`src/rtl/vga_pkg.sv`:
```
// Shared VGA definitions: default 640x480@60 timing, colour width helper, RGB332 payload.
package vga_pkg;

   localparam int unsigned VGA_H_ACTIVE = 640;
   localparam int unsigned VGA_H_FP     = 16;
   localparam int unsigned VGA_H_SYNC   = 96;
   localparam int unsigned VGA_H_BP     = 48;
   localparam int unsigned VGA_V_ACTIVE = 480;
   localparam int unsigned VGA_V_FP     = 11;
   localparam int unsigned VGA_V_SYNC   = 2;
   localparam int unsigned VGA_V_BP     = 28;

   typedef struct packed {
      logic [2:0] r;
      logic [2:0] g;
      logic [1:0] b;
   } rgb332_t;

   function automatic int unsigned col_w(input int unsigned rw, input int unsigned gw,
                                         input int unsigned bw);
      return rw + gw + bw;
   endfunction

endpackage

```
`src/rtl/vga_axis_counter.sv`:
```
// One raster axis: wrapping position counter laid out as sync, back porch, active, front porch.
module vga_axis_counter
   import vga_pkg::*;
#(
   parameter int unsigned SYNC   = 96,
   parameter int unsigned BP     = 48,
   parameter int unsigned ACTIVE = 640,
   parameter int unsigned FP     = 16,
   parameter int unsigned CNT_W  = 10
) (
   input  logic             clk,
   input  logic             rst,
   input  logic             en,
   input  logic             adv,
   output logic [CNT_W-1:0] cnt,
   output logic             wrap_c,
   output logic             in_sync_c,
   output logic             in_active_c,
   output logic [CNT_W-1:0] offset_c
);

   localparam int unsigned TOTAL  = SYNC + BP + ACTIVE + FP;
   localparam int unsigned ACT_LO = SYNC + BP;
   localparam int unsigned ACT_HI = ACT_LO + ACTIVE;

   // One extra bit so the active window's upper bound cannot overflow the counter width.
   localparam logic [CNT_W:0]   SYNC_L = (CNT_W+1)'(SYNC);
   localparam logic [CNT_W:0]   LO_L   = (CNT_W+1)'(ACT_LO);
   localparam logic [CNT_W:0]   HI_L   = (CNT_W+1)'(ACT_HI);
   localparam logic [CNT_W-1:0] LAST   = CNT_W'(TOTAL - 1);
   localparam logic [CNT_W-1:0] OFF    = CNT_W'(ACT_LO);

   assign wrap_c      = adv && (cnt == LAST);
   assign in_sync_c   = {1'b0, cnt} < SYNC_L;
   assign in_active_c = ({1'b0, cnt} >= LO_L) && ({1'b0, cnt} < HI_L);
   assign offset_c    = cnt - OFF;

   always_ff @(posedge clk or posedge rst) begin
      if (rst) begin
         cnt <= '0;
      end else if (!en) begin
         cnt <= '0;
      end else if (adv) begin
         cnt <= wrap_c ? '0 : cnt + CNT_W'(1);
      end
   end

endmodule

```
`src/rtl/vga_timing_gen.sv`:
```
// Parametrised VGA raster generator: issues (x,y) one pixel tick ahead, registers colour to the pins.
module vga_timing_gen
   import vga_pkg::*;
#(
   parameter int unsigned H_ACTIVE = VGA_H_ACTIVE,
   parameter int unsigned H_FP     = VGA_H_FP,
   parameter int unsigned H_SYNC   = VGA_H_SYNC,
   parameter int unsigned H_BP     = VGA_H_BP,
   parameter int unsigned V_ACTIVE = VGA_V_ACTIVE,
   parameter int unsigned V_FP     = VGA_V_FP,
   parameter int unsigned V_SYNC   = VGA_V_SYNC,
   parameter int unsigned V_BP     = VGA_V_BP,
   parameter bit          HS_POL   = 1'b0,
   parameter bit          VS_POL   = 1'b0,
   parameter int unsigned CLK_DIV  = 1,
   parameter int unsigned CNT_W    = 10,
   parameter int unsigned R_W      = 3,
   parameter int unsigned G_W      = 3,
   parameter int unsigned B_W      = 2,
   localparam int unsigned COL_W   = col_w(R_W, G_W, B_W)
) (
   input  logic             clk,
   input  logic             rst,
   input  logic             en,
   input  logic [COL_W-1:0] color,
   output logic [CNT_W-1:0] x,
   output logic [CNT_W-1:0] y,
   output logic             req,
   output logic [R_W-1:0]   r,
   output logic [G_W-1:0]   g,
   output logic [B_W-1:0]   b,
   output logic             hs,
   output logic             vs,
   output logic             disp,
   output logic             pix_tick,
   output logic             frame_start,
   output logic             line_start
);

   localparam int unsigned H_TOTAL = H_SYNC + H_BP + H_ACTIVE + H_FP;
   localparam int unsigned V_TOTAL = V_SYNC + V_BP + V_ACTIVE + V_FP;
   localparam int unsigned DIV_W   = (CLK_DIV > 1) ? $clog2(CLK_DIV) : 1;
   localparam logic [DIV_W-1:0] DIV_LAST = DIV_W'(CLK_DIV - 1);

   if ((((H_TOTAL - 1) >> CNT_W) != 0) || (((V_TOTAL - 1) >> CNT_W) != 0)) begin : g_bad_cnt_w
      $error("vga_timing_gen: CNT_W too narrow for H_TOTAL/V_TOTAL");
   end
   if (CLK_DIV < 1) begin : g_bad_clk_div
      $error("vga_timing_gen: CLK_DIV must be >= 1");
   end

   logic [DIV_W-1:0] div;
   logic             tick;
   logic [CNT_W-1:0] h_cnt, v_cnt, h_off, v_off;
   logic             h_wrap, v_wrap, h_sync, v_sync, h_act, v_act;
   logic             hs1, vs1, act1;
   logic             unused_cnt;

   // Gated by rst so the strobe reads low while reset is held, even with en high.
   assign tick        = en && !rst && (div == DIV_LAST);
   assign pix_tick    = tick;
   assign line_start  = h_wrap;
   assign frame_start = h_wrap && v_wrap;
   assign req         = act1;
   assign unused_cnt  = ^{h_cnt, v_cnt};

   always_ff @(posedge clk or posedge rst) begin
      if (rst) begin
         div <= '0;
      end else if (!en || (div == DIV_LAST)) begin
         div <= '0;
      end else begin
         div <= div + DIV_W'(1);
      end
   end

   vga_axis_counter #(
      .SYNC(H_SYNC), .BP(H_BP), .ACTIVE(H_ACTIVE), .FP(H_FP), .CNT_W(CNT_W)
   ) u_h (
      .clk(clk), .rst(rst), .en(en), .adv(tick),
      .cnt(h_cnt), .wrap_c(h_wrap), .in_sync_c(h_sync), .in_active_c(h_act), .offset_c(h_off)
   );

   vga_axis_counter #(
      .SYNC(V_SYNC), .BP(V_BP), .ACTIVE(V_ACTIVE), .FP(V_FP), .CNT_W(CNT_W)
   ) u_v (
      .clk(clk), .rst(rst), .en(en), .adv(h_wrap),
      .cnt(v_cnt), .wrap_c(v_wrap), .in_sync_c(v_sync), .in_active_c(v_act), .offset_c(v_off)
   );

   // Stage 1: request coordinates and remember sync/active for the pin stage.
   always_ff @(posedge clk or posedge rst) begin
      if (rst) begin
         hs1 <= 1'b0; vs1 <= 1'b0; act1 <= 1'b0; x <= '0; y <= '0;
      end else if (!en) begin
         hs1 <= 1'b0; vs1 <= 1'b0; act1 <= 1'b0; x <= '0; y <= '0;
      end else if (tick) begin
         hs1  <= h_sync;
         vs1  <= v_sync;
         act1 <= h_act && v_act;
         x    <= h_off;
         y    <= v_off;
      end
   end

   // Stage 2: pins, with colour blanked outside the active window.
   always_ff @(posedge clk or posedge rst) begin
      if (rst) begin
         disp <= 1'b0; {r, g, b} <= '0; hs <= ~HS_POL; vs <= ~VS_POL;
      end else if (!en) begin
         disp <= 1'b0; {r, g, b} <= '0; hs <= ~HS_POL; vs <= ~VS_POL;
      end else if (tick) begin
         disp      <= act1;
         {r, g, b} <= act1 ? color : COL_W'(0);
         hs        <= hs1 ? HS_POL : ~HS_POL;
         vs        <= vs1 ? VS_POL : ~VS_POL;
      end
   end

endmodule

```
`config.mk`:
```
export PLATFORM = asap7
export DESIGN_NAME = vga_timing_gen
export DESIGN_NICKNAME = d
export VERILOG_FILES = /design/src/rtl/vga_pkg.sv /design/src/rtl/vga_axis_counter.sv /design/src/rtl/vga_timing_gen.sv
export SDC_FILE = /design/constraint.sdc
export NUM_CORES = 1
export LEC_CHECK = 0
export BUFFER_PORTS_ARGS = -buffer_cell BUFx4_ASAP7_75t_R
export CAP_MARGIN = 20
export CORE_UTILIZATION = 60
export CORNER = BC
export CTS_CLUSTER_SIZE = 28
export DETAILED_ROUTE_END_ITERATION = 8
export PLACE_DENSITY = 0.94
export SKIP_LAST_GASP = 1
export SYNTH_ARGS = -nofsm -noshare
export SYNTH_HDL_FRONTEND = slang
export SYNTH_SLANG_ARGS = --single-unit
export TNS_END_PERCENT = 50
```
`constraint.sdc`:
```
# times in ps, capacitances in fF
create_clock -name clk -period 580 [get_ports clk]
set_input_delay 58 -clock clk [delete_from_list [all_inputs] [get_ports clk]]
set_output_delay 58 -clock clk [all_outputs]
set_load 2 [all_outputs]
```
# Word level (Yosys, flattened, before mapping)
# Cells that the tools add are included.
[op_classes]
n_addsub = 5
multipliers = 0
n_div = 0
magnitude_cmp = 6
eq_ne = 4
shifts = 0
muxes = 32
bitwise_logic = 1
n_reduce_logical = 11
[ops]
columns = ["cell", "count"]
rows = [
  ["$mux W10", 10],
  ["$add A10 B1 Y10 const B", 2],
  ["$eq A10 B10 Y1 const B", 2],
  ["$mux W1", 15],
  ["$mux W3", 4],
  ["$ge A10 B5 Y1 const B", 1],
  ["$ge A10 B8 Y1 const B", 1],
  ["$lt A10 B10 Y1 const B", 1],
  ["$lt A10 B2 Y1 const B", 1],
  ["$lt A10 B7 Y1 const B", 1],
  ["$lt A10 B9 Y1 const B", 1],
  ["$sub A10 B5 Y10 const B", 1],
  ["$sub A10 B8 Y10 const B", 1],
  ["$logic_and A1 B1 Y1", 8],
  ["$mux W8", 1],
  ["$mux W2", 2],
  ["$ne A2 B1 Y1 const B", 2],
  ["$logic_not A1 Y1", 2],
  ["$add A1 B1 Y1 const B", 1],
  ["$logic_or A1 B1 Y1", 1],
  ["$not A1 Y1", 1],
]
[word_totals]
register_bits = 55
latch_bits = 0
ram_bits = 0
rom_bits = 0
in_bits = 11
output_inout_bits = 35
elab_cells = 73
n_memories = 0

# Logic depth before layout (Yosys ltp)
[depth]
ltp_word = 8
depth_mapped = 7
depth_no_buf = 6

# Hierarchy
# A second synthesis with hierarchy kept.
[hier_totals]
hier_cells = 336
hier_area_um2 = 46.014
[modules_own_cells]
columns = ["module", "instances", "cells_per_inst", "area_each_um2", "seq_area_each_um2"]
rows = [
  ["vga_timing_gen", 1, 171, 24.465, 12.889],
  ["vga_axis_counter at u_v", 1, 85, 11.270, 3.791],
  ["vga_axis_counter at u_h", 1, 80, 10.279, 3.791],
]

# Worst setup path after synthesis
# Ideal clock, no wire load.
[synth_path]
kind = "register -> output"
from = "register u_h.cnt[4]"
to = "output port frame_start"
t_arrival_ps = 182.0
required_time_ps = 522.0
slack_ps = 340.0
path_stages_with_launch = 7
path_buffers = 2
path_cell_list = "DFFASRHQNx1 BUFx3 OR5x1 BUFx2 OR3x2 OR5x1 INVx1"
[synth_between]
elab_chain_len = 4
[synth_lines]
columns = ["element", "line", "text"]
rows = [
  ["from (decl)", "vga_axis_counter.sv:15", "output logic [CNT_W-1:0] cnt,"],
  ["from (signal assigned)", "vga_axis_counter.sv:44", "cnt <= wrap_c ? '0 : cnt + CNT_W'(1);"],
  ["$eq A10 B10 Y1 (*)", "vga_axis_counter.sv:33", "assign wrap_c = adv && (cnt == LAST);"],
  ["$logic_and A1 B1 Y1 (*)", "vga_axis_counter.sv:33", ""],
  ["$logic_and A1 B1 Y1", "vga_axis_counter.sv:33", ""],
  ["$logic_and A1 B1 Y1 (*)", "vga_timing_gen.sv:63", "assign frame_start = h_wrap && v_wrap;"],
  ["to (decl)", "vga_timing_gen.sv:36", "output logic frame_start,"],
]
# Mark *: on every way between the ends. The rest lies on a longest branch, timed or not.

# Worst setup path in the final report
# Ends and elaborated chain as after synthesis.

==> impl_metrics.yaml <==
power_and_ir_drop:
  p_per_area_mw_per_mm2: 3790
  sw_frac_of_total: 0.351
  power_uw: 187
  p_seq_frac: 0.494
  clkPwrFrac: 0.327
  p_comb_frac: 0.178
  intPower_uw: 121
  power.leakage_nw: 23.6
  p_sw_uw: 65.4
  ir_drop_mv: 1.27
worst_setup_path:
  required_ps: 522
  path_max_fanout: 8
  critPathArrivalTime_ps: 267
  critPathKind: "flip-flop to primary output"
  cp-start-kind: "flip-flop"
  setup.worst_path.end_class: "primary output"
final_layout:
  utilization: 0.731
  drive_gt1_frac: 0.299
  final_cell_mix: "54 x DFFASRHQNx1, 54 x TIEHIx1, 45 x BUFx4, 44 x INVx1, 20 x AND3x1"
  nFillCells: 338
  fin_nets: 384
  antenna_cells: 0
  area_delta_synth_final_pct: 17.8
  postLayoutCellArea_um2: 49.3
  layout.cells.non_filler: 434
placement:
  dp_hpwl_um: 530
  dp.cells: 426
  place_ws_ps: 271
  placed_area_um2: 48.7
  portBuffers: 45
  place_congestion: 0.510
sta:
  rsz0062_at_grt: "false"
  slew_headroom: 0.636
  finalSetupViolations: 0
  setup_tns_ps: 0
  fin_crit_sh: 0.561
  layout_setup_ws_ps: 255
  slew_viol_final: 0
  holdWs_ps: 27.7
  max_freq_ghz: 3.07
  fin_skew_ps: 5.00
  tightest_slew_ps: 116
  hold_viol_final: 0
  fin_crit_ps: 325
synthesis:
  seq_area_frac_synth: 0.489
  synthAdderAreaFrac: 0
  synth_area_per_cell_um2: 0.144
  synth.distinct_cells: 33
  synth_comb_area_leader: "simple AND/OR/NAND/NOR gates"
  yosys_warnings: 1
  yosys.area.top_type: "DFFASRHQNx1"
  synth.area.top_cells: "DFFASRHQNx1 49%, INVx1 4.7%, AND3x1 4.2%"
  yosysTopAreaCellShare: 0.489
  synth_xor_area_frac: 0.0502
  syn-cell-area_um2: 41.8
  synth_compound_area_frac: 0.160
  ys_ff_latch: 54
  netlist_instances: 290
  synthSimpleGateAreaFrac: 0.205
clock_tree:
  cts_max_level: 2
  post_cts_resized: 0
  cts_sinks: 54
  ctsHoldBuffers: 0
  cts_setup_buffers: 0
  ctsRootBufferMaster: "BUFx2"
  cts_inserted_buffers: 5
  clock_latency_ps: 43
  clockBufferDepth: 2
  path_clk_slew_ps: 36
  cts_tree: "built"
floorplanning:
  core_um2: 67.4
  die-area_um2: 107
  die_y_um: 10.3
  start_util: 0.621
  ios: 46
  fp-row-count: 30
  die_w_um: 10.3
grt:
  grt_usage: 0.0845
  grt_pass1_vias: 2602
  overflow: 0
  grt_pass1_wl_um: 1220
  grt_max_degree: 51
job:
  maxCapViolations: 0
route:
  ant_nets: 0
  vias: 2922
  drt-initial-drc-count: 128
  m3WireLength_um: 379
  dr.pass1.iters: 2
  drcViolationCount: 0
  wl_m4_um: 84
  wl_per_cell_um: 1.71
  viasPerCell: 6.73
  wl_m2_um: 264
  finalWirelength_um: 742
status:
  status: "finished clean"
min_path:
  hold_path_class: "input port to flip-flop"
[cell type report]
cell class	count	area, µm²	share of cell area
Sequential cell	54	20.5	0.416
Multi-Input combinational cell	166	17.4	0.352
Timing Repair Buffer	46	4.68	0.0950
Tie cell	54	2.36	0.0479
Inverter	46	2.04	0.0414
Tap cell	60	1.75	0.0355
Clock buffer	6	0.437	0.00888
Clock inverter	2	0.160	0.00326
[synthesized netlist by cell type (all sizes together)]
master,number
AND2,16
AND3,20
AND4,4
AND5,2
AO21,15
AO22,2
AO221,1
AO31,1
AO32,11
AOI21,4
AOI22,1
BUF,23
DFFASRHQN,54
INV,46
NAND2,19
NAND3,1
NOR2,2
NOR3,1
OA21,6
OA211,11
OAI21,8
OR2,9
OR3,11
OR4,4
OR5,4
TIEHI,1
XNOR2,9
XOR2,4
[logic make-up (layout without fill, tap and decap cells)]
| logic type | after synthesis | in the layout |
|---|---|---|
| buf+inv | 69 | 100 |
| simple gates | 93 | 93 |
| flops | 54 | 54 |
| other cells | 1 | 54 |
| compound gates | 60 | 60 |
| xor+xnor | 13 | 13 |
[layer usage]
layer / vias up / share of wire / track usage
M7: - / 0 / 0
M6: 0 / 0 / 0
M5: 0 / 0.019 / 0.0182
M4: 21 / 0.11 / 0.0234
M3: 205 / 0.51 / 0.172
M2: 1620 / 0.36 / 0.199
M1: 1076 / - / -
[final timing paths]
kind | startpoint | endpoint | slack, ps | depth (start not counted)
worst max-delay path | u_h.cnt[4] | frame_start | 255 | 5
worst min-delay path | color[5] | r[0] | 28 | 2
worst max register to register | u_h.cnt[4] | u_v.cnt[1] | 335 | 4
worst min register to register | y[8] | y[8] | 48 | 2
max in group asynchronous | rst | hs | 402 | 3
min in group asynchronous | rst | x[9] | 68 | 2
[worst max-delay path, cell delays in order, from the launching register on]
cell,delay [ps]
DFFASRHQNx1,64
OR5x1,55
OR3x2,41
OR5x1,37
INVx1,7
BUFx4,18
[flip-flops by register name, summed over array words and instances, names as in the netlist]
register / flops
u_h.cnt: 10
u_v.cnt: 10
x: 10
y: 10
g: 3
r: 3
b: 2
disp: 1
hs: 1
hs1: 1
req: 1
vs: 1
vs1: 1
[power groups by stage]
| stage | clock (mW) | sequential, mW | combinational [mW] |
|---|---|---|---|
| after CTS | 0.0614 | 0.0922 | 0.0332 |
| after global routing | 0.0651 | 0.0924 | 0.0349 |
| after detailed placement | 0 | 0.0950 | 0.0331 |
| after floorplan | 0 | 0.0947 | 0.0238 |
| final | 0.0611 | 0.0922 | 0.0333 |
| after global placement | 0 | 0.0949 | 0.0328 |
Power figures use the tool's default switching activity.
